This design was run with a modified .lib file in place of the original IHP SG13G2 PDK's. Gate delays, capacitances and power were changed (see the excerpt below), so these are not the results of the original IHP SG13G2. The PDK's .lef, .gds and wire RC files are unchanged.

**config.mk**
```make
export PLATFORM = ihp-sg13g2
export DESIGN_NAME = hazard_scoreboard
export DESIGN_NICKNAME = d
export VERILOG_FILES = /design/src/rtl/hazard_scoreboard.sv
export SDC_FILE = /design/constraint.sdc
export NUM_CORES = 1
export LEC_CHECK = 0
export BUFFER_PORTS_ARGS = -buffer_cell sg13g2_buf_2
export CELL_PAD_IN_SITES_DETAIL_PLACEMENT = 1
export CELL_PAD_IN_SITES_GLOBAL_PLACEMENT = 1
export CORE_AREA = 22 22 151 90
export CTS_CLUSTER_DIAMETER = 60
export DETAILED_ROUTE_END_ITERATION = 16
export DIE_AREA = 0 0 173 112
export GPL_TIMING_DRIVEN = 0
export LIB_FILES = /design/modified/sg13g2_stdcell_typ_1p20V_25C.lib
export PLACE_DENSITY = 0.95
export SLEW_MARGIN = 10
export SYNTH_ARGS = -nofsm -noshare
export SYNTH_HDL_FRONTEND = slang
export SYNTH_SLANG_ARGS = --single-unit
```
**constraint.sdc**
```tcl
create_clock -name clk -period 2.4 [get_ports clk]
set_clock_uncertainty 0.15 [all_clocks]
set_input_delay 0.12 -clock clk [delete_from_list [all_inputs] [get_ports clk]]
set_output_delay 0.12 -clock clk [all_outputs]
set_load 0.05 [all_outputs]
```
**src/rtl/hazard_scoreboard.sv**
```systemverilog
// Generic hazard/forwarding scoreboard: DEPTH in-flight writer slots with Tnew countdowns,
// checked against decode-stage Tuse. Define HAZ_MDU_EN to build the mult/div busy counter.
module hazard_scoreboard #(
  parameter int DEPTH    = 3,
  parameter int NUM_SRC  = 2,
  parameter int TNEW_W   = 2,
  parameter int MULT_LAT = 5,
  parameter int DIV_LAT  = 10,
  parameter int SEL_W    = $clog2(DEPTH + 1)
) (
  input  logic                      clk,
  input  logic                      reset_n,
  input  logic                      d_valid,
  input  logic [4:0]                d_dest,
  input  logic [TNEW_W-1:0]         d_tnew,
  input  logic [NUM_SRC*5-1:0]      d_src_addr,
  input  logic [NUM_SRC*TNEW_W-1:0] d_src_tuse,
  input  logic [NUM_SRC-1:0]        d_src_used,
  input  logic                      d_md,
  input  logic                      md_start,
  input  logic                      md_is_div,
  input  logic                      flush,
  output logic                      stall,
  output logic [NUM_SRC*SEL_W-1:0]  d_fwd_sel,
  output logic [NUM_SRC*SEL_W-1:0]  e_fwd_sel,
  output logic                      md_busy
);

  typedef struct packed {
    logic              valid;
    logic [4:0]        dest;
    logic [TNEW_W-1:0] tnew;
  } slot_t;

  typedef struct packed {
    logic              hit;
    logic [SEL_W-1:0]  sel;
    logic [TNEW_W-1:0] tnew;
  } match_t;

  slot_t                r_slot [1:DEPTH];
  logic [NUM_SRC*5-1:0] r_e_src_addr;
  logic [NUM_SRC-1:0]   r_e_src_used;

  logic [NUM_SRC-1:0]   w_data_stall;
  match_t               w_d_match;
  match_t               w_e_match;
  logic                 w_md_stall;
  logic                 w_insert;

  // Scanning oldest-to-youngest lets the lowest matching slot overwrite older matches.
  function automatic match_t find_youngest(input logic [4:0] addr, input int first);
    match_t m;
    m = '0;
    for (int k = DEPTH; k >= 1; k--) begin
      if (k >= first && r_slot[k].valid && r_slot[k].dest != 5'd0 && r_slot[k].dest == addr) begin
        m.hit  = 1'b1;
        m.sel  = SEL_W'(k);
        m.tnew = r_slot[k].tnew;
      end
    end
    return m;
  endfunction

  function automatic slot_t advance(input slot_t s);
    slot_t n;
    n = s;
    if (n.tnew != '0) n.tnew = n.tnew - 1'b1;
    return n;
  endfunction

  always_comb begin
    // NOTE: every output of this block gets a default first so no latch is inferred.
    w_data_stall = '0;
    d_fwd_sel    = '0;
    e_fwd_sel    = '0;
    w_d_match    = '0;
    w_e_match    = '0;
    for (int i = 0; i < NUM_SRC; i++) begin
      w_d_match = find_youngest(d_src_addr[i*5 +: 5], 1);
      if (d_src_used[i] && w_d_match.hit) begin
        if (w_d_match.tnew > d_src_tuse[i*TNEW_W +: TNEW_W]) w_data_stall[i] = 1'b1;
        if (w_d_match.tnew == '0) d_fwd_sel[i*SEL_W +: SEL_W] = w_d_match.sel;
      end
      w_e_match = find_youngest(r_e_src_addr[i*5 +: 5], 2);
      if (r_slot[1].valid && r_e_src_used[i] && w_e_match.hit && w_e_match.tnew == '0)
        e_fwd_sel[i*SEL_W +: SEL_W] = w_e_match.sel;
    end
  end

  assign w_md_stall = d_md & md_busy;
  assign stall      = d_valid & ((|w_data_stall) | w_md_stall);
  assign w_insert   = d_valid & ~stall & ~flush;

  always_ff @(posedge clk or negedge reset_n) begin
    if (!reset_n) begin
      // NOTE: the slot array is a handful of flops, not a RAM, so every entry is reset.
      for (int k = 1; k <= DEPTH; k++) r_slot[k] <= '0;
      r_e_src_addr <= '0;
      r_e_src_used <= '0;
    end else begin
      // NOTE: non-blocking assignments make the shift order-independent.
      for (int k = 2; k <= DEPTH; k++) r_slot[k] <= advance(r_slot[k-1]);
      if (w_insert) begin
        r_slot[1]    <= '{valid: 1'b1, dest: d_dest, tnew: d_tnew};
        r_e_src_addr <= d_src_addr;
        r_e_src_used <= d_src_used;
      end else begin
        r_slot[1]    <= '0;
        r_e_src_addr <= '0;
        r_e_src_used <= '0;
      end
    end
  end

`ifdef HAZ_MDU_EN
  localparam int LAT_MAX = (DIV_LAT > MULT_LAT) ? DIV_LAT : MULT_LAT;
  localparam int CNT_W   = $clog2(LAT_MAX + 1);

  logic [CNT_W-1:0] r_md_cnt;

  always_ff @(posedge clk or negedge reset_n) begin
    if (!reset_n)             r_md_cnt <= '0;
    else if (md_start)        r_md_cnt <= md_is_div ? CNT_W'(DIV_LAT) : CNT_W'(MULT_LAT);
    else if (r_md_cnt != '0)  r_md_cnt <= r_md_cnt - 1'b1;
  end

  assign md_busy = (r_md_cnt != '0) | md_start;
`else
  logic w_unused_md;
  assign w_unused_md = ^{md_start, md_is_div, 32'(MULT_LAT), 32'(DIV_LAT)};
  assign md_busy     = 1'b0;
`endif

endmodule

```
**ihp-sg13g2_excerpts/config.mk**
```make
# Excerpt of ihp-sg13g2/config.mk
# A value set with ?= is a default, which the design's own settings replace.
export DONT_USE_CELLS += \
sg13g2_lgcp_1 \
sg13g2_sighold \
sg13g2_slgcp_1 \
sg13g2_dfrbp_2
export IO_PLACER_V ?= Metal2
export IO_PLACER_H ?= Metal3
export MIN_ROUTING_LAYER    ?= Metal2
export MAX_ROUTING_LAYER    ?= Metal5
```
**ihp-sg13g2_excerpts/tech.lef**
```lef
# Excerpt of ihp-sg13g2/lef/sg13g2_tech.lef
LAYER Metal1
  TYPE ROUTING ;
  DIRECTION HORIZONTAL ;
  PITCH 0.42 ;
  WIDTH 0.16 ;
END Metal1
LAYER Metal2
  TYPE ROUTING ;
  DIRECTION VERTICAL ;
  PITCH 0.48 ;
  WIDTH 0.20 ;
END Metal2
LAYER Metal3
  TYPE ROUTING ;
  DIRECTION HORIZONTAL ;
  PITCH 0.42 ;
  WIDTH 0.20 ;
END Metal3
LAYER Metal4
  TYPE ROUTING ;
  DIRECTION VERTICAL ;
  PITCH 0.48 ;
  WIDTH 0.20 ;
END Metal4
LAYER Metal5
  TYPE ROUTING ;
  DIRECTION HORIZONTAL ;
  PITCH 0.42 ;
  WIDTH 0.20 ;
END Metal5
# Excerpt of ihp-sg13g2/lef/sg13g2_stdcell.lef
SITE CoreSite
  CLASS CORE ;
  SIZE 0.48 BY 3.78 ;
END CoreSite
```
**ihp-sg13g2_excerpts/setRC.tcl**
```tcl
# Excerpt of ihp-sg13g2/setRC.tcl
# Resistance in kohm and capacitance in pF, per um of wire. Final timing uses extracted values instead.
set_layer_rc -layer Metal2 -resistance 2.53519E-03 -capacitance 1.69121E-04
set_layer_rc -layer Metal3 -resistance 1.54329E-03 -capacitance 1.82832E-04
set_layer_rc -layer Metal4 -resistance 6.31424E-04 -capacitance 1.66454E-04
set_layer_rc -layer Metal5 -resistance 6.84051E-04 -capacitance 8.57431E-05
set_wire_rc -signal -resistance 2.07259E-03 -capacitance 1.73072E-04
set_wire_rc -clock -resistance 2.48603E-03 -capacitance 1.44812E-04
```
**ihp-sg13g2_excerpts/modified/cells.lib**
```liberty
/* modified .lib (not the original values) */
/* Excerpt of the modified library that the flow read. Cells: for some kinds of gate, the type with
   the most total area after synthesis of run 1. It also covers part of the worst setup path after
   layout of run 1. Delay tables are given for some arcs of that path, cut to the rows and columns
   near its slews and loads. Where several tables fit an arc's edges, the slowest sets its delay;
   tables that set no delay on this path are left out. Further tables are examples, with their first
   few index points only. Other cells, attributes and tables are omitted. */
/* /design/modified/sg13g2_stdcell_typ_1p20V_25C.lib (modified) */
library (sg13g2_stdcell_typ_1p20V_25C) {
  delay_model : table_lookup;
  capacitive_load_unit (1,pf);
  leakage_power_unit : "1pW";
  time_unit : "1ns";
  voltage_unit : "1V";
  nom_voltage : 1.2;
  power_lut_template (POWER_7x7ds1) {
    variable_1 : input_transition_time;
    variable_2 : total_output_net_capacitance;
  }
  lu_table_template (TIMING_DELAY_7x7ds1) {
    variable_1 : input_net_transition;
    variable_2 : total_output_net_capacitance;
  }
  power_lut_template (passive_POWER_7x1ds1) {
    variable_1 : input_transition_time;
  }
  cell (sg13g2_a21oi_1) {
    area : 9.072;
    cell_leakage_power : 56.0937;
    pin (Y) {
      direction : "output";
      function : "!((A1*A2)+B1)";
      max_capacitance : 0.3;
      timing () {
        related_pin : "A2";
        timing_sense : negative_unate;
        timing_type : combinational;
        cell_fall (TIMING_DELAY_7x7ds1) {
          index_1 ("0.0966, 0.174, 0.3294");
          index_2 ("0.001, 0.0234");
          values ( \
            "0.074701, 0.18085", \
            "0.0941996, 0.214161", \
            "0.12132, 0.269095" \
          );
        }
      }
    }
    pin (A1) {
      direction : "input";
      capacitance : 0.00286322;
    }
    pin (A2) {
      direction : "input";
      capacitance : 0.00289702;
    }
    pin (B1) {
      direction : "input";
      capacitance : 0.00273438;
    }
  }
  cell (sg13g2_and2_1) {
    area : 9.072;
    cell_leakage_power : 79.8138;
    pin (X) {
      direction : "output";
      function : "(A*B)";
      max_capacitance : 0.3;
      timing () {
        related_pin : "B";
        timing_sense : positive_unate;
        timing_type : combinational;
        cell_fall (TIMING_DELAY_7x7ds1) {
          index_1 ("0.0186, 0.0966, 0.174");
          index_2 ("0.001, 0.0234, 0.039");
          values ( \
            "0.053457, 0.10263, 0.133126", \
            "0.0847083, 0.134865, 0.165486", \
            "0.10515, 0.156479, 0.187205" \
          );
        }
      }
    }
    pin (A) {
      direction : "input";
      capacitance : 0.00264426;
    }
    pin (B) {
      direction : "input";
      capacitance : 0.00263756;
    }
  }
  cell (sg13g2_buf_2) {
    area : 9.072;
    pin (X) {
      direction : "output";
      function : "A";
      max_capacitance : 0.6;
      timing () {
        related_pin : "A";
        timing_sense : positive_unate;
        timing_type : combinational;
        cell_fall (TIMING_DELAY_7x7ds1) {
          index_1 ("0.0186, 0.0966");
          index_2 ("0.001, 0.0468, 0.078, 0.1296");
          values ( \
            "0.0586058, 0.117665, 0.151398, 0.206578", \
            "0.0934356, 0.153743, 0.187557, 0.242703" \
          );
        }
      }
    }
    pin (A) {
      direction : "input";
      capacitance : 0.00235733;
    }
  }
  cell (sg13g2_buf_8) {
    area : 23.5872;
    cell_leakage_power : 512.591;
    pin (X) {
      direction : "output";
      function : "A";
      max_capacitance : 2.4;
    }
    pin (A) {
      direction : "input";
      capacitance : 0.0077092;
    }
  }
  cell (sg13g2_dfrbpq_1) {
    area : 48.9888;
    cell_leakage_power : 290.994;
    pin (Q) {
      direction : "output";
      function : "IQ";
      max_capacitance : 0.3;
      timing () {
        related_pin : "CLK";
        timing_sense : non_unate;
        timing_type : rising_edge;
        cell_rise (TIMING_DELAY_7x7ds1) {
          index_1 ("0.0186, 0.0966");
          index_2 ("0.001, 0.0234, 0.039");
          values ( \
            "0.0890978, 0.126287, 0.150977", \
            "0.110513, 0.14803, 0.172786" \
          );
        }
      }
    }
    pin (CLK) {
      direction : "input";
      capacitance : 0.00229883;
      internal_power () {
        rise_power (passive_POWER_7x1ds1) {
          index_1 ("0.0186, 0.0966, 0.174");
          values ( \
            "0.0086165, 0.00831519, 0.00833578" \
          );
        }
      }
    }
    pin (D) {
      direction : "input";
      capacitance : 0.00117828;
    }
    pin (RESET_B) {
      direction : "input";
      capacitance : 0.00422193;
    }
    ff (IQ,IQN) {
      clear : "RESET_B'";
      clocked_on : "CLK";
      next_state : "D";
    }
  }
  cell (sg13g2_inv_1) {
    area : 5.4432;
    cell_leakage_power : 47.2524;
    pin (Y) {
      direction : "output";
      function : "!(A)";
      max_capacitance : 0.3;
      timing () {
        related_pin : "A";
        timing_sense : negative_unate;
        timing_type : combinational;
        cell_rise (TIMING_DELAY_7x7ds1) {
          index_1 ("0.0186, 0.0966, 0.174");
          index_2 ("0.001, 0.0234, 0.039");
          values ( \
            "0.0137783, 0.0568809, 0.0858518", \
            "0.0266884, 0.0853439, 0.115469", \
            "0.0331377, 0.10789, 0.141529" \
          );
        }
      }
    }
    pin (A) {
      direction : "input";
      capacitance : 0.0031542;
    }
  }
  cell (sg13g2_mux2_1) {
    area : 18.144;
    cell_leakage_power : 135.486;
    pin (X) {
      direction : "output";
      function : "(!S*A0)+(S*A1)";
      max_capacitance : 0.3;
      timing () {
        related_pin : "A0";
        timing_sense : positive_unate;
        timing_type : combinational;
        cell_rise (TIMING_DELAY_7x7ds1) {
          index_1 ("0.0186, 0.0966");
          index_2 ("0.001, 0.0234, 0.039");
          values ( \
            "0.0513233, 0.0972002, 0.126037", \
            "0.0743939, 0.120487, 0.149386" \
          );
        }
      }
    }
    pin (A0) {
      direction : "input";
      capacitance : 0.00308641;
    }
    pin (A1) {
      direction : "input";
      capacitance : 0.00320192;
    }
    pin (S) {
      direction : "input";
      capacitance : 0.00560584;
    }
  }
  cell (sg13g2_nand2_1) {
    area : 7.2576;
    cell_leakage_power : 49.5598;
    pin (Y) {
      direction : "output";
      function : "!(A*B)";
      max_capacitance : 0.3;
      internal_power () {
        related_pin : "B";
        rise_power (POWER_7x7ds1) {
          index_1 ("0.0186, 0.0966");
          index_2 ("0.001, 0.0234, 0.039");
          values ( \
            "0.00264705, 0.00284726, 0.00281376", \
            "0.00244003, 0.00266253, 0.00266958" \
          );
        }
      }
    }
    pin (A) {
      direction : "input";
      capacitance : 0.00320338;
    }
    pin (B) {
      direction : "input";
      capacitance : 0.00330571;
    }
  }
  cell (sg13g2_nand2b_1) {
    area : 9.072;
    pin (Y) {
      direction : "output";
      function : "!(!A_N*B)";
      max_capacitance : 0.3;
      timing () {
        related_pin : "B";
        timing_sense : negative_unate;
        timing_type : combinational;
        cell_fall (TIMING_DELAY_7x7ds1) {
          index_1 ("0.0966, 0.174, 0.3294");
          index_2 ("0.001, 0.0234, 0.039");
          values ( \
            "0.059334, 0.162927, 0.225862", \
            "0.0731631, 0.192866, 0.258937", \
            "0.0911873, 0.242277, 0.316444" \
          );
        }
      }
    }
    pin (A_N) {
      direction : "input";
      capacitance : 0.00248882;
    }
    pin (B) {
      direction : "input";
      capacitance : 0.00335816;
    }
  }
  cell (sg13g2_nor2_2) {
    area : 10.8864;
    cell_leakage_power : 140.982;
    pin (Y) {
      direction : "output";
      function : "!(A+B)";
      max_capacitance : 0.3;
    }
    pin (A) {
      direction : "input";
      capacitance : 0.00481676;
    }
    pin (B) {
      direction : "input";
      capacitance : 0.00465159;
    }
  }
  cell (sg13g2_nor3_1) {
    area : 9.072;
    pin (Y) {
      direction : "output";
      function : "!(A+B+C)";
      max_capacitance : 0.3;
      timing () {
        related_pin : "A";
        timing_sense : negative_unate;
        timing_type : combinational;
        cell_rise (TIMING_DELAY_7x7ds1) {
          index_1 ("0.0186, 0.0966");
          index_2 ("0.001, 0.0234, 0.039");
          values ( \
            "0.0545043, 0.195677, 0.292621", \
            "0.0726614, 0.215119, 0.312366" \
          );
        }
      }
    }
    pin (A) {
      direction : "input";
      capacitance : 0.00249911;
    }
    pin (B) {
      direction : "input";
      capacitance : 0.00250848;
    }
    pin (C) {
      direction : "input";
      capacitance : 0.00240597;
    }
  }
  cell (sg13g2_o21ai_1) {
    area : 9.072;
    cell_leakage_power : 53.1888;
    pin (Y) {
      direction : "output";
      function : "!((A1+A2)*B1)";
      max_capacitance : 0.3;
      timing () {
        related_pin : "B1";
        timing_sense : negative_unate;
        timing_type : combinational;
        when : "(!A1 * A2)";
        cell_rise (TIMING_DELAY_7x7ds1) {
          index_1 ("0.0186, 0.0966");
          index_2 ("0.001, 0.0234, 0.039");
          values ( \
            "0.0243765, 0.0965926, 0.14522", \
            "0.0464926, 0.136948, 0.186633" \
          );
        }
      }
    }
    pin (A1) {
      direction : "input";
      capacitance : 0.00360756;
    }
    pin (A2) {
      direction : "input";
      capacitance : 0.00357444;
    }
    pin (B1) {
      direction : "input";
      capacitance : 0.0034343;
    }
  }
  cell (sg13g2_or4_2) {
    area : 16.3296;
    cell_leakage_power : 95.2476;
    pin (X) {
      direction : "output";
      function : "(A+B+C+D)";
      max_capacitance : 0.6;
      timing () {
        related_pin : "A";
        timing_sense : positive_unate;
        timing_type : combinational;
        cell_rise (TIMING_DELAY_7x7ds1) {
          index_1 ("0.0186, 0.0966");
          index_2 ("0.001, 0.0468, 0.078");
          values ( \
            "0.0435203, 0.0858687, 0.110708", \
            "0.0689354, 0.111424, 0.136242" \
          );
        }
      }
    }
    pin (A) {
      direction : "input";
      capacitance : 0.00285039;
    }
    pin (B) {
      direction : "input";
      capacitance : 0.00276959;
    }
    pin (C) {
      direction : "input";
      capacitance : 0.00273449;
    }
    pin (D) {
      direction : "input";
      capacitance : 0.00263965;
    }
  }
  cell (sg13g2_tielo) {
    area : 7.2576;
    cell_leakage_power : 30.081;
    pin (L_LO) {
      direction : "output";
      function : "0";
    }
  }
  cell (sg13g2_xor2_1) {
    area : 14.5152;
    cell_leakage_power : 88.7122;
    pin (X) {
      direction : "output";
      function : "(A^B)";
      max_capacitance : 0.3;
      timing () {
        related_pin : "A";
        timing_sense : positive_unate;
        timing_type : combinational;
        when : "!B";
        cell_fall (TIMING_DELAY_7x7ds1) {
          index_1 ("0.0186, 0.0966");
          index_2 ("0.001, 0.0234");
          values ( \
            "0.0780146, 0.132779", \
            "0.103758, 0.159425" \
          );
        }
      }
      internal_power () {
        related_pin : "B";
        rise_power (POWER_7x7ds1) {
          index_1 ("0.0186, 0.0966");
          index_2 ("0.001, 0.0234");
          values ( \
            "0.00578881, 0.00544772", \
            "0.00522111, 0.00517589" \
          );
        }
      }
    }
    pin (A) {
      direction : "input";
      capacitance : 0.00459622;
    }
    pin (B) {
      direction : "input";
      capacitance : 0.00410849;
    }
  }
}
```
(results with the modified .lib)
== The excerpt's cells in the synthesized netlist of run 1 ==
{| class="wikitable"
|+ Cells by type
! cell type !! count !! total area (um^2)
|-
| dfrbpq_1 || 36 || 1763.6
|-
| xor2_1 || 25 || 362.9
|-
| nand2_1 || 29 || 210.5
|-
| nor2_2 || 19 || 206.8
|-
| nor3_1 || 10 || 90.7
|-
| o21ai_1 || 9 || 81.6
|-
| buf_8 || 3 || 70.8
|-
| a21oi_1 || 7 || 63.5
|-
| and2_1 || 7 || 63.5
|-
| inv_1 || 9 || 49.0
|-
| nand2b_1 || 5 || 45.4
|-
| mux2_1 || 2 || 36.3
|-
| or4_2 || 2 || 32.7
|-
| tielo || 1 || 7.3
|-
| types not in the excerpt (18) || 75 || 883.5
|-
| total || 239 || 3968.0
|}

== Slew, load and delay along the final worst setup path of run 1 ==
Extracted parasitics: loads include the wires, and delays are computed at the effective capacitance, not at the whole load.

* Kind: input to output
* Arrival at the input port: 0.1200 ns

{| class="wikitable"
|+ Arc by arc
! cell type !! pins !! edge in and out !! wire delay to the input (ns) !! input transition (ns) !! load (pF) !! cell delay (ns) !! arrival at the output (ns)
|-
| dlygate4sd3_1 || A->X || fall->fall || 0.0000 || 0.0000 || 0.0086 || 0.3602 || 0.4802
|-
| buf_2 || A->X || fall->fall || 0.0001 || 0.0508 || 0.0345 || 0.1160 || 0.5963
|-
| xor2_1 || A->X || fall->fall || 0.0004 || 0.0627 || 0.0068 || 0.1068 || 0.7036
|-
| nor3_1 || A->Y || fall->rise || 0.0001 || 0.0557 || 0.0096 || 0.1175 || 0.8211
|-
| and4_1 || B->X || rise->rise || 0.0002 || 0.1095 || 0.0148 || 0.1847 || 1.0060
|-
| buf_8 || A->X || rise->rise || 0.0003 || 0.0723 || 0.0112 || 0.0825 || 1.0888
|-
| buf_1 || A->X || rise->rise || 0.0000 || 0.0209 || 0.0380 || 0.1507 || 1.2395
|-
| nand2b_1 || B->Y || rise->fall || 0.0003 || 0.1538 || 0.0047 || 0.0885 || 1.3283
|-
| o21ai_1 || B1->Y || fall->rise || 0.0000 || 0.0528 || 0.0152 || 0.0849 || 1.4133
|-
| a21oi_1 || A2->Y || rise->fall || 0.0001 || 0.1694 || 0.0056 || 0.1174 || 1.5308
|-
| a21o_2 || A2->X || fall->fall || 0.0000 || 0.0696 || 0.0347 || 0.2094 || 1.7402
|-
| and2_1 || B->X || fall->fall || 0.0004 || 0.0814 || 0.0040 || 0.0853 || 1.8260
|-
| buf_2 || A->X || fall->fall || 0.0000 || 0.0217 || 0.0526 || 0.1248 || 1.9508
|}

* Arrival time: 1.9516 ns
* Data required time: 2.1300 ns
* Setup slack: 0.1784 ns

(results with the modified .lib)
==> results by group, run 1 <==
Yosys
  • Cells after Synth: 239
  • YS warnings: 1
  • Netlist Area Pre-Place: about 4000 µm²
  • Synth area leaders: dfrbpq_1, xor2_1, xnor2_1
  • Syn_nets: 269
  • Synth unique cells: 32
  • Flops & latches, synth: 36
  • Synthesized area per cell: 16.6 µm²
  • Seq/Total Area, Yosys: 0.444
  • Share of the synthesized area in the top cell type: 0.444
  • Area leader, netlist: dfrbpq_1

Floorplan
  • Tap cells: 0
  • Die H: 112 µm
  • Die footprint: 19,400 µm²
  • Site row count: 17
  • Core box area: 8270 µm²
  • Die width: between 150 and 200 µm
  • Initial core utilization: 0.480
  • IO Pins: 40

Clock tree
  • CTS clk-pin slew, worst paths: 0.04 ns
  • Clock net sink count: 36
  • CTS Buf Count: 9
  • Post-CTS Resized: 0
  • Clock Path Buffers: 2
  • Root Driver: buf_4
  • CTS H-tree depth: 3
  • CTS tree: done
  • Clk Latency, worst-skew pair: 0.21 ns

Route
  • Pre-Repair DR Iteration Count: 4
  • Post-DRT Antenna Nets: 0
  • Number of DRC markers in iteration 0: 241
  • Vias: 2,205
  • Metal4 WL post-DR: 870 µm
  • Routed vias/inst: 6.81
  • Post-Route WL: between 10,000 and 15,000 µm
  • Uppermost layer routed: Metal5
  • Wl on Metal2: ~6200 µm
  • DR WL/cell: 37.9 µm
  • Residual DRC: 0
  • WL Metal3: approximately 5000 µm

Flow run
  • Max_cap viols: 0

Finish
  • Area taken by multi-input logic gates: 2060 µm²
  • Design area: 4960 µm²
  • Nets: 352
  • Final Non-Filler Cells: 324
  • Most common cell after layout, fill and taps aside: buf_2
  • Layout overhead on the synthesized area: 24.9%
  • Seq. cell area: approximately 1800 µm²
  • # fillers: 549
  • Antenna cells: 0
  • Share of post-route cells with drive strength above 1: 0.235
  • Most frequent cells in the layout: buf_2, dfrbpq_1, nand2_1

Power
  • Int Pwr: 0.000970 W
  • Sw Ratio: 0.197
  • Clock Power Share: 0.316
  • Net Switching: 0.000237 W
  • Logic pwr share: 0.129
  • Pwr/cell area: 244 nW/µm²
  • Peak VDD IR: 2.00 mV
  • Flop pwr share: 0.555
  • P_leak: around 110 nW

STA
  • Hold_ws: 0.00303 ns
  • Worst-margin pin slew: 0.389 ns
  • Slew headroom: 0.845
  • Max Clk Rate: 450 MHz
  • Hold Violations, Final: 0
  • Slew Viols, Final: 0
  • Unrepaired setup endpoints after global routing: false
  • PnR worst setup slack: 0.178 ns
  • Final period util: 0.926
  • Max-fanout violation count: 0
  • Final Critical Period: 2.22 ns
  • Final setup vio count: 0
  • TNS Setup: 0 ns

Placement
  • Placed insts: between 200 and 300
  • Post-DP HPWL: 7230 µm
  • DP Worst Slack: roughly 0.64 ns
  • Placed Area: 4370 µm²
  • GPL Wtd Cong: 0.491
  • I/O Buffers: 35

Worst setup path
  • Worst Path Arrival: 1.95 ns
  • Crit-path max FO: 8
  • CP Launch Type: input pin
  • Worst setup EP type: primary output
  • CP Class: in -> out
  • CP Data Required Time: 2.13 ns

Global route
  • Initial antenna violation count: 0
  • Total GRT Usage: 0.0865
  • Pin count of the biggest net entering global routing: 9
  • First-pass GRT wire length: 18,400 µm
  • Global route overflow: 0
  • Vias in the first global route: 2,309

Run status
  • Status: finished, final reports clean

Worst hold path
  • Worst hold path type: reg -> reg
==> power groups by stage <==
stage / Clock, W / Sequential [W] / Combinational [W]
after floorplan: 0 / 0.000668 / 0.0000586
after global placement: 0 / 0.000673 / 0.0000969
after detailed placement: 0 / 0.000675 / 0.000108
after CTS: 0.000373 / 0.000669 / 0.000145
after global routing: 0.000405 / 0.000672 / 0.000164
final: 0.000381 / 0.000670 / 0.000156
==> cell usage after synthesis, drive strengths merged <==
| master | count |
|---|---|
| a22oi | 3 |
| nor3 | 10 |
| xor2 | 25 |
| and3 | 3 |
| nor2 | 26 |
| o21ai | 9 |
| xnor2 | 23 |
| nand2b | 5 |
| a21o | 3 |
| nor4 | 12 |
| mux2 | 2 |
| or4 | 3 |
| inv | 9 |
| a21oi | 8 |
| buf | 6 |
| nand4 | 2 |
| dfrbpq | 36 |
| nand2 | 29 |
| a221oi | 2 |
| and2 | 7 |
| or2 | 2 |
| tielo | 1 |
| and4 | 1 |
| nor2b | 6 |
| nand3 | 6 |
==> path summary, 6_finish.rpt <==
| kind | slack (ns) | from | endpoint | cells past startpoint |
|---|---|---|---|---|
| setup / recovery | 0.18 | d_src_addr[4] | stall | 13 |
| hold / removal | 0.003 | r_slot[21]$_DFF_PN0_ | r_slot[13]$_DFF_PN0_ | 0 |
| hold reg to reg | 0.003 | r_slot[21]$_DFF_PN0_ | r_slot[13]$_DFF_PN0_ | 0 |
| min in group asynchronous | 0.05 | reset_n | r_slot[2]$_DFF_PN0_ | 2 |
| max in group asynchronous | 1.75 | reset_n | r_slot[22]$_DFF_PN0_ | 3 |
| setup reg to reg | 0.52 | r_slot[11]$_DFF_PN0_ | r_e_src_addr[0]$_DFF_PN0_ | 10 |
==> worst max-delay path, cell delays in order <==
cell and delay, ns:
dlygate4sd3_1 0.36, buf_2 0.12, xor2_1 0.11, nor3_1 0.12, and4_1 0.18, buf_8 0.08, buf_1 0.15, nand2b_1 0.09
o21ai_1 0.08, a21oi_1 0.12, a21o_2 0.21, and2_1 0.09, buf_2 0.12
==> cells by family (layout without fill, tap and decap cells) <==
kind of cell,after synthesis,count (layout),share of synthesized area
AO/OA/AOI/OAI,25,25,0.0658
XOR/XNOR,48,48,0.176
buffers and inverters,15,100,0.0357
flip-flops,36,36,0.444
multiplexers,2,2,0.00915
other,1,1,0.00183
AND/OR/NAND/NOR,112,112,0.267
==> registers in the layout (all words and copies together) (netlist names) <==
register,count
r_e_src_used,2
r_e_src_addr,10
r_slot,24
==> per-stage QoR <==
stage / utilization / power (W)
floorplan: - / 0.000727
global placement: 0.518 / 0.000770
detailed placement: 0.528 / 0.000783
CTS: 0.600 / 0.00119
global route: 0.600 / 0.00124
finish: 0.600 / 0.00121
==> final cells by class <==
type	instances	area share
Clock buffer	13	0.0337
Timing Repair Buffer	72	0.166
Tie cell	1	0.00146
Buffer	6	0.0187
Inverter	9	0.00988
Multi-Input combinational cell	187	0.415
Sequential cell	36	0.356
==> repair_timing <==
action	CTS	global route
hold endpoints to repair	25	0
setup buffers	0	0
hold buffers	26	0
setup endpoints to repair	0	0
==> metal layers <==
| metal | vias up | track usage |
|---|---|---|
| Metal1 | 995 | - |
| Metal2 | 1084 | 0.231 |
| Metal3 | 120 | 0.126 |
| Metal4 | 6 | 0.00457 |
| Metal5 | - | 0 |
No activity file was read; power rests on OpenSTA's default activity.
==> run 2, diff against run 1 <==
- CELL_PAD_IN_SITES_DETAIL_PLACEMENT: 1 -> 0
- HOLD_SLACK_MARGIN: default -> 0.1
(results with the modified .lib)
==> run 2 against run 1 <==
Net effect:
- worst hold slack improved by 0.16 ns
- clock power down 4%
- cell count increased by 4.9%
- flip-flop and latch count unchanged
- die area is the same
- critical path depth did not move
- setup slack improved by 0.11 ns
- maximum frequency increased by 5.1%
- count of clock-buffer cells in the layout is the same
- via count decreased by 3.9%
- critical endpoint unchanged
==> results by group, run 2 (same netlist as run 1, synthesis figures left out) <==
Worst hold path
  • Hold Crit Depth: 5 (+5)
  • Worst hold path type: in -> reg
  • Worst Min Path Start: d_src_tuse[1]

Global route
  • Vias in the first global route: 2,096 (-9.2%)
  • Initial antenna violation count: 0 (unchanged)
  • Pin count of the biggest net entering global routing: 9 (unchanged)
  • Total GRT Usage: 0.0662 (-0.0203)
  • Global route overflow: 0 (unchanged)
  • First-pass GRT wire length: 14,400 µm (-22%)

Finish
  • Antenna cells: 0 (unchanged)
  • Most common cell after layout, fill and taps aside: dlygate4sd3_1
  • Most flops, register: r_slot
  • Top Registers: r_slot: 24 flops, r_e_src_addr: 10 flops, r_e_src_used: 2 flops
  • Share of post-route cells with drive strength above 1: 0.224 (-0.0110)
  • Layout overhead on the synthesized area: 31.5%
  • Nets: 368 (+4.5%)
  • Max reg flops: 24 (unchanged)
  • Most frequent cells in the layout: dlygate4sd3_1, buf_2, dfrbpq_1

Power
  • Peak VDD IR: 2.45 mV (+23%)
  • Int Pwr: 0.000983 W (+1.4%)
  • P_leak: 131 nW (+15%)
  • Clock Power Share: 0.305 (-0.011)
  • Flop pwr share: 0.560 (+0.005)
  • Net Switching: 0.000210 W (-11%)
  • Pwr/cell area: 229 nW/µm² (-6.1%)
  • Sw Ratio: 0.176 (-0.0204)
  • Logic pwr share: 0.134 (+0.005)

Worst setup path
  • CP Class: in -> out
  • Worst r2r src: r_slot[20]$_DFF_PN0_
  • CP Data Required Time: 2.13 ns (about the same)
  • CP Launch Point: d_src_addr[2]
  • Worst setup EP type: primary output
  • Crit-path max FO: 8 (unchanged)
  • CP Launch Type: input pin
  • Worst Path Arrival: 1.84 ns (-0.11 ns)
  • Reg2reg path depth: 11 (+1)

Clock tree
  • CTS clk-pin slew, worst paths: 0.04 ns (about the same)
  • CTS Buf Count: 9 (unchanged)
  • CTS tree: done
  • CTS H-tree depth: 3 (unchanged)
  • Clk Latency, worst-skew pair: 0.21 ns (about the same)
  • Root Driver: buf_4
  • Clock Path Buffers: 2 (unchanged)
  • Clock net sink count: 36 (unchanged)

Route
  • Wl on Metal2: 5090 µm (-18%)
  • Number of DRC markers in iteration 0: 187 (-22%)
  • Post-DRT Antenna Nets: 0 (unchanged)
  • Vias: 2,119 (-3.9%)
  • Pre-Repair DR Iteration Count: 4 (unchanged)
  • Residual DRC: 0 (unchanged)
  • WL Metal3: 3880 µm (-24%)
  • Routed vias/inst: 6.23 (-8.4%)
  • Metal4 WL post-DR: 358 µm (-59%)
  • Post-Route WL: 9330 µm (-24%)
  • DR WL/cell: 27.4 µm (-28%)

Floorplan
  • Tap cells: 0 (unchanged)
  • Die footprint: 19,400 µm² (unchanged)
  • Initial core utilization: 0.480 (unchanged)
  • IO Pins: 40 (unchanged)
  • Die H: 112 µm (unchanged)
  • Core box area: 8270 µm² (unchanged)
  • Die width: 173 µm (unchanged)
  • Site row count: 17 (unchanged)

STA
  • TNS Setup: 0 ns (unchanged)
  • Final period util: 0.881 (-0.0448)
  • Max Clk Rate: 473 MHz (+5.1%)
  • Slew headroom: 0.865 (+0.0207)
  • Worst-margin pin slew: 0.337 ns (-0.0518 ns)
  • Final setup vio count: 0 (unchanged)
  • PnR worst setup slack: 0.286 ns (+0.107 ns)
  • Final Critical Period: 2.11 ns (-0.107 ns)
  • Max-fanout violation count: 0 (unchanged)
  • Hold Violations, Final: 0 (unchanged)
  • Unrepaired setup endpoints after global routing: false
  • Slew Viols, Final: 0 (unchanged)

Run status
  • Status: finished, final reports clean

Flow run
  • Max_cap viols: 0 (unchanged)

Placement
  • GPL Wtd Cong: 0.491 (unchanged)
  • Post-DP HPWL: 6540 µm (-9.4%)
  • DP Worst Slack: 0.653 ns (+0.0160 ns)
  • I/O Buffers: 35 (unchanged)
[run 2: final cells by class]
| cell class | instances | area (µm²) |
|---|---|---|
| timing repair buffer | 88 | 1080 |
| sequential | 36 | 1760 |
| multi-input combinational | 187 | 2060 |
| fill | 393 | 3050 |
| tie | 1 | 7.26 |
| clock buffer | 13 | 167 |
| inverter | 9 | 49.0 |
| buffer | 6 | 92.5 |
[run 2: power by group through the flow]
stage | Combinational (W) | Sequential, W | Clock, W
6_report | 0.000160 | 0.000669 | 0.000364
5_1_grt | 0.000170 | 0.000670 | 0.000389
4_1_cts | 0.000154 | 0.000668 | 0.000365
3_5_place_dp | 0.000105 | 0.000675 | 0
3_3_place_gp | 0.0000969 | 0.000673 | 0
2_1_floorplan | 0.0000586 | 0.000668 | 0
[run 2: final timing paths]
| check | to | slack [ns] |
|---|---|---|
| min | r_slot[17]$_DFF_PN0_ | 0.17 |
| min reg2reg | r_slot[12]$_DFF_PN0_ | 0.34 |
| max reg2reg | r_slot[22]$_DFF_PN0_ | 0.60 |
| max in group asynchronous | r_slot[18]$_DFF_PN0_ | 1.42 |
| min in group asynchronous | r_slot[4]$_DFF_PN0_ | 0.39 |
| max | stall | 0.29 |
[run 2: through the flow]
| stage | util | std cells | total power [W] | cell area, µm² | hold slack (ns) |
|---|---|---|---|---|---|
| finish | 0.631 | 340 | 0.00119 | 5220 | 0.167 |
| global route | 0.631 | 340 | 0.00123 | 5220 | 0.176 |
| CTS | 0.631 | 340 | 0.00119 | 5220 | 0.153 |
| detailed placement | 0.528 | 285 | 0.000780 | 4370 | -0.0274 |
| global placement | 0.518 | 274 | 0.000770 | 4290 | -0.0281 |
| floorplan | - | 239 | 0.000727 | 3970 | -0.0328 |
[run 2: critical path, stage by stage]
cell	delay, ns
dlygate4sd3_1	0.37
buf_2	0.11
xor2_1	0.10
nor3_1	0.08
and4_1	0.17
buf_8	0.08
buf_1	0.14
nand2b_1	0.08
o21ai_1	0.08
a21oi_1	0.11
a21o_2	0.20
and2_1	0.08
buf_2	0.12
[run 2: per-layer routing]
| layer | vias to the layer above | GRT usage | share of wire |
|---|---|---|---|
| Metal5 | - | 0 | 0 |
| Metal4 | 0 | 0.00265 | 0.038 |
| Metal3 | 90 | 0.0969 | 0.42 |
| Metal2 | 993 | 0.177 | 0.55 |
| Metal1 | 1036 | - | - |
[run 2: repair_timing]
item | in CTS | in global routing
setup buffers | 0 | 0
hold buffers | 42 | 0
endpoints found under the hold margin | 43 | 0
gates resized for setup | 0 | 0
==> run 3, diff against run 2 <==
- CELL_PAD_IN_SITES_DETAIL_PLACEMENT: 0 -> default
- CELL_PAD_IN_SITES_GLOBAL_PLACEMENT: 1 -> default
- CORE_AREA: 22 22 151 90 -> 22 22 111 114
- DIE_AREA: 0 0 173 112 -> 0 0 133 136
- PLACE_DENSITY: 0.95 -> 0.86
(results with the modified .lib)
==> run 3 against run 2 <==
Net effect:
- worst hold slack got worse by 0.012 ns
- die area shrank 6.6%
- wire length up 1.3%
- count of clock-buffer cells in the layout did not move
- maximum frequency increased by 0.65%
- power up 1.8%
- critical path depth is the same
- largest cell class unchanged
==> results by group, run 3 (same netlist as run 1, synthesis figures left out) <==
Finish
  • Max reg flops: 24 (unchanged)
  • Antenna cells: 0 (unchanged)
  • Layout overhead on the synthesized area: 34.8%
  • Share of post-route cells with drive strength above 1: 0.218 (-0.00514)
  • Most frequent cells in the layout: dlygate4sd3_1, buf_2, dfrbpq_1
  • Most common cell after layout, fill and taps aside: dlygate4sd3_1
  • Top Registers: r_slot: 24 flops, r_e_src_addr: 10 flops, r_e_src_used: 2 flops
  • Most flops, register: r_slot
  • Nets: 376 (+2.2%)

Floorplan
  • IO Pins: 40 (unchanged)
  • Tap cells: 0 (unchanged)
  • Site row count: 24 (+7)
  • Die width: 133 µm (-23%)
  • Die footprint: 18,100 µm² (-6.6%)
  • Core box area: 8060 µm² (-2.5%)
  • Initial core utilization: 0.493 (+0.0125)
  • Die H: 136 µm (+21%)

Worst setup path
  • CP Launch Type: input pin
  • CP Data Required Time: 2.13 ns (about the same)
  • Crit-path max FO: 8 (unchanged)
  • Worst Path Arrival: 1.83 ns (about the same)
  • Worst setup EP type: primary output
  • CP Class: in -> out

Route
  • Number of DRC markers in iteration 0: 210 (+12%)
  • Wl on Metal2: 5130 µm (+0.69%)
  • Post-Route WL: 9450 µm (+1.3%)
  • Residual DRC: 0 (unchanged)
  • WL Metal3: 3550 µm (-8.6%)
  • Metal4 WL post-DR: 764 µm (+110%)
  • Post-DRT Antenna Nets: 0 (unchanged)
  • Pre-Repair DR Iteration Count: 4 (unchanged)
  • Routed vias/inst: 6.16 (-1.1%)
  • DR WL/cell: 27.1 µm (-1.0%)
  • Vias: 2,145 (+1.2%)

Placement
  • GPL Wtd Cong: 0.512 (+4.4%)
  • DP Worst Slack: 0.648 ns (-0.00453 ns)
  • I/O Buffers: 35 (unchanged)
  • Post-DP HPWL: 6110 µm (-6.7%)

Global route
  • Vias in the first global route: 2,115 (+0.91%)
  • Pin count of the biggest net entering global routing: 11 (+2)
  • Total GRT Usage: 0.0756 (+0.00940)
  • Global route overflow: 0 (unchanged)
  • Initial antenna violation count: 0 (unchanged)
  • First-pass GRT wire length: 14,700 µm (+2.6%)

Run status
  • Status: finished, final reports clean

STA
  • Unrepaired setup endpoints after global routing: false
  • Worst-margin pin slew: 0.316 ns (-0.0212 ns)
  • Slew headroom: 0.874 (+0.00847)
  • Hold_ws: 0.155 ns (-0.0118 ns)
  • PnR worst setup slack: 0.299 ns (+0.0136 ns)
  • Final period util: 0.875 (-0.00568)
  • TNS Setup: 0 ns (unchanged)
  • Max-fanout violation count: 0 (unchanged)
  • Max Clk Rate: 476 MHz (+0.65%)
  • Hold Violations, Final: 0 (unchanged)
  • Final setup vio count: 0 (unchanged)
  • Slew Viols, Final: 0 (unchanged)
  • Final Critical Period: 2.10 ns (-0.0136 ns)

Flow run
  • Max_cap viols: 0 (unchanged)

Power
  • Pwr/cell area: 227 nW/µm² (-0.71%)
  • Logic pwr share: 0.138 (+0.004)
  • Peak VDD IR: 2.30 mV (-6.0%)
  • Sw Ratio: 0.185 (+0.00838)
  • Net Switching: 0.000224 W (+6.6%)
  • Clock Power Share: 0.312 (+0.007)
  • P_leak: 125 nW (-5.0%)
  • Flop pwr share: 0.549 (-0.011)
  • Int Pwr: 0.000990 W (+0.74%)

Clock tree
  • Clk Latency, worst-skew pair: 0.22 ns (about the same)
  • Root Driver: buf_4
  • CTS clk-pin slew, worst paths: 0.04 ns (about the same)
  • Post-CTS Resized: 0 (unchanged)
  • Clock Path Buffers: 2 (unchanged)
  • CTS tree: done
  • CTS H-tree depth: 3 (unchanged)
  • CTS Buf Count: 9 (unchanged)
  • Clock net sink count: 36 (unchanged)

Worst hold path
  • Worst hold path type: in -> reg
==> run 3: cell types whose count changed in the layout (fill, tap and decap cells not counted) <==
cell           delta
dlygate4sd3_1     +8
==> run 3: critical path: stages <==
cell and delay, ns:
dlygate4sd3_1 0.35, buf_2 0.10, xor2_1 0.10, nor3_1 0.09, and4_1 0.17, buf_8 0.08, buf_1 0.13, nand2b_1 0.09
o21ai_1 0.09, a21oi_1 0.11, a21o_2 0.19, and2_1 0.08, buf_2 0.12
==> run 3: final cells by class <==
cell class	count	area, µm²
clock buffer	13	167
sequential	36	1760
fill	353	2710
buffer	6	92.5
tie	1	7.26
multi-input combinational	187	2060
inverter	9	49.0
timing repair buffer	96	1210
==> run 3: repair_timing <==
| action | CTS | global route |
|---|---|---|
| endpoints found under the hold margin | 43 | 0 |
| setup buffers | 0 | 0 |
| hold buffers | 50 | 0 |
==> run 3: path summary, 6_finish.rpt <==
kind                       slack [ns]                  from                         to  depth (start not counted)
hold reg to reg                  0.34  r_slot[15]$_DFF_PN0_        r_slot[7]$_DFF_PN0_                          1
setup / recovery                 0.30         d_src_addr[4]                      stall                         13
setup reg to reg                 0.63  r_slot[20]$_DFF_PN0_  r_e_src_addr[6]$_DFF_PN0_                         11
min in group asynchronous        0.37               reset_n        r_slot[7]$_DFF_PN0_                          3
hold / removal                   0.15         d_src_tuse[1]  r_e_src_addr[9]$_DFF_PN0_                          5
max in group asynchronous        1.45               reset_n       r_slot[19]$_DFF_PN0_                          4
==> run 3: metal layers <==
layer / global-route usage / up-vias / part of all wire
Metal3: 0.0987 / 131 / 0.38
Metal2: 0.219 / 965 / 0.54
Metal1: - / 1047 / -
Metal5: 0 / - / 0.0014
Metal4: 0.00214 / 2 / 0.081
==> run 3: through the flow <==
step                utilization  cell area [µm²]  instances  power, W
floorplan                     -             3970        239  0.000727
global placement          0.532             4290        274  0.000770
detailed placement        0.541             4360        284  0.000779
CTS                       0.663             5340        347   0.00120
global route              0.664             5350        348   0.00125
finish                    0.664             5350        348   0.00121
==> run 3: power groups by stage <==
stage               clock [W]  sequential [W]  combinational (W)
floorplan                   0        0.000668          0.0000586
global placement            0        0.000673          0.0000971
detailed placement          0        0.000674           0.000105
CTS                  0.000373        0.000667           0.000161
global route         0.000401        0.000669           0.000179
finish               0.000379        0.000667           0.000168
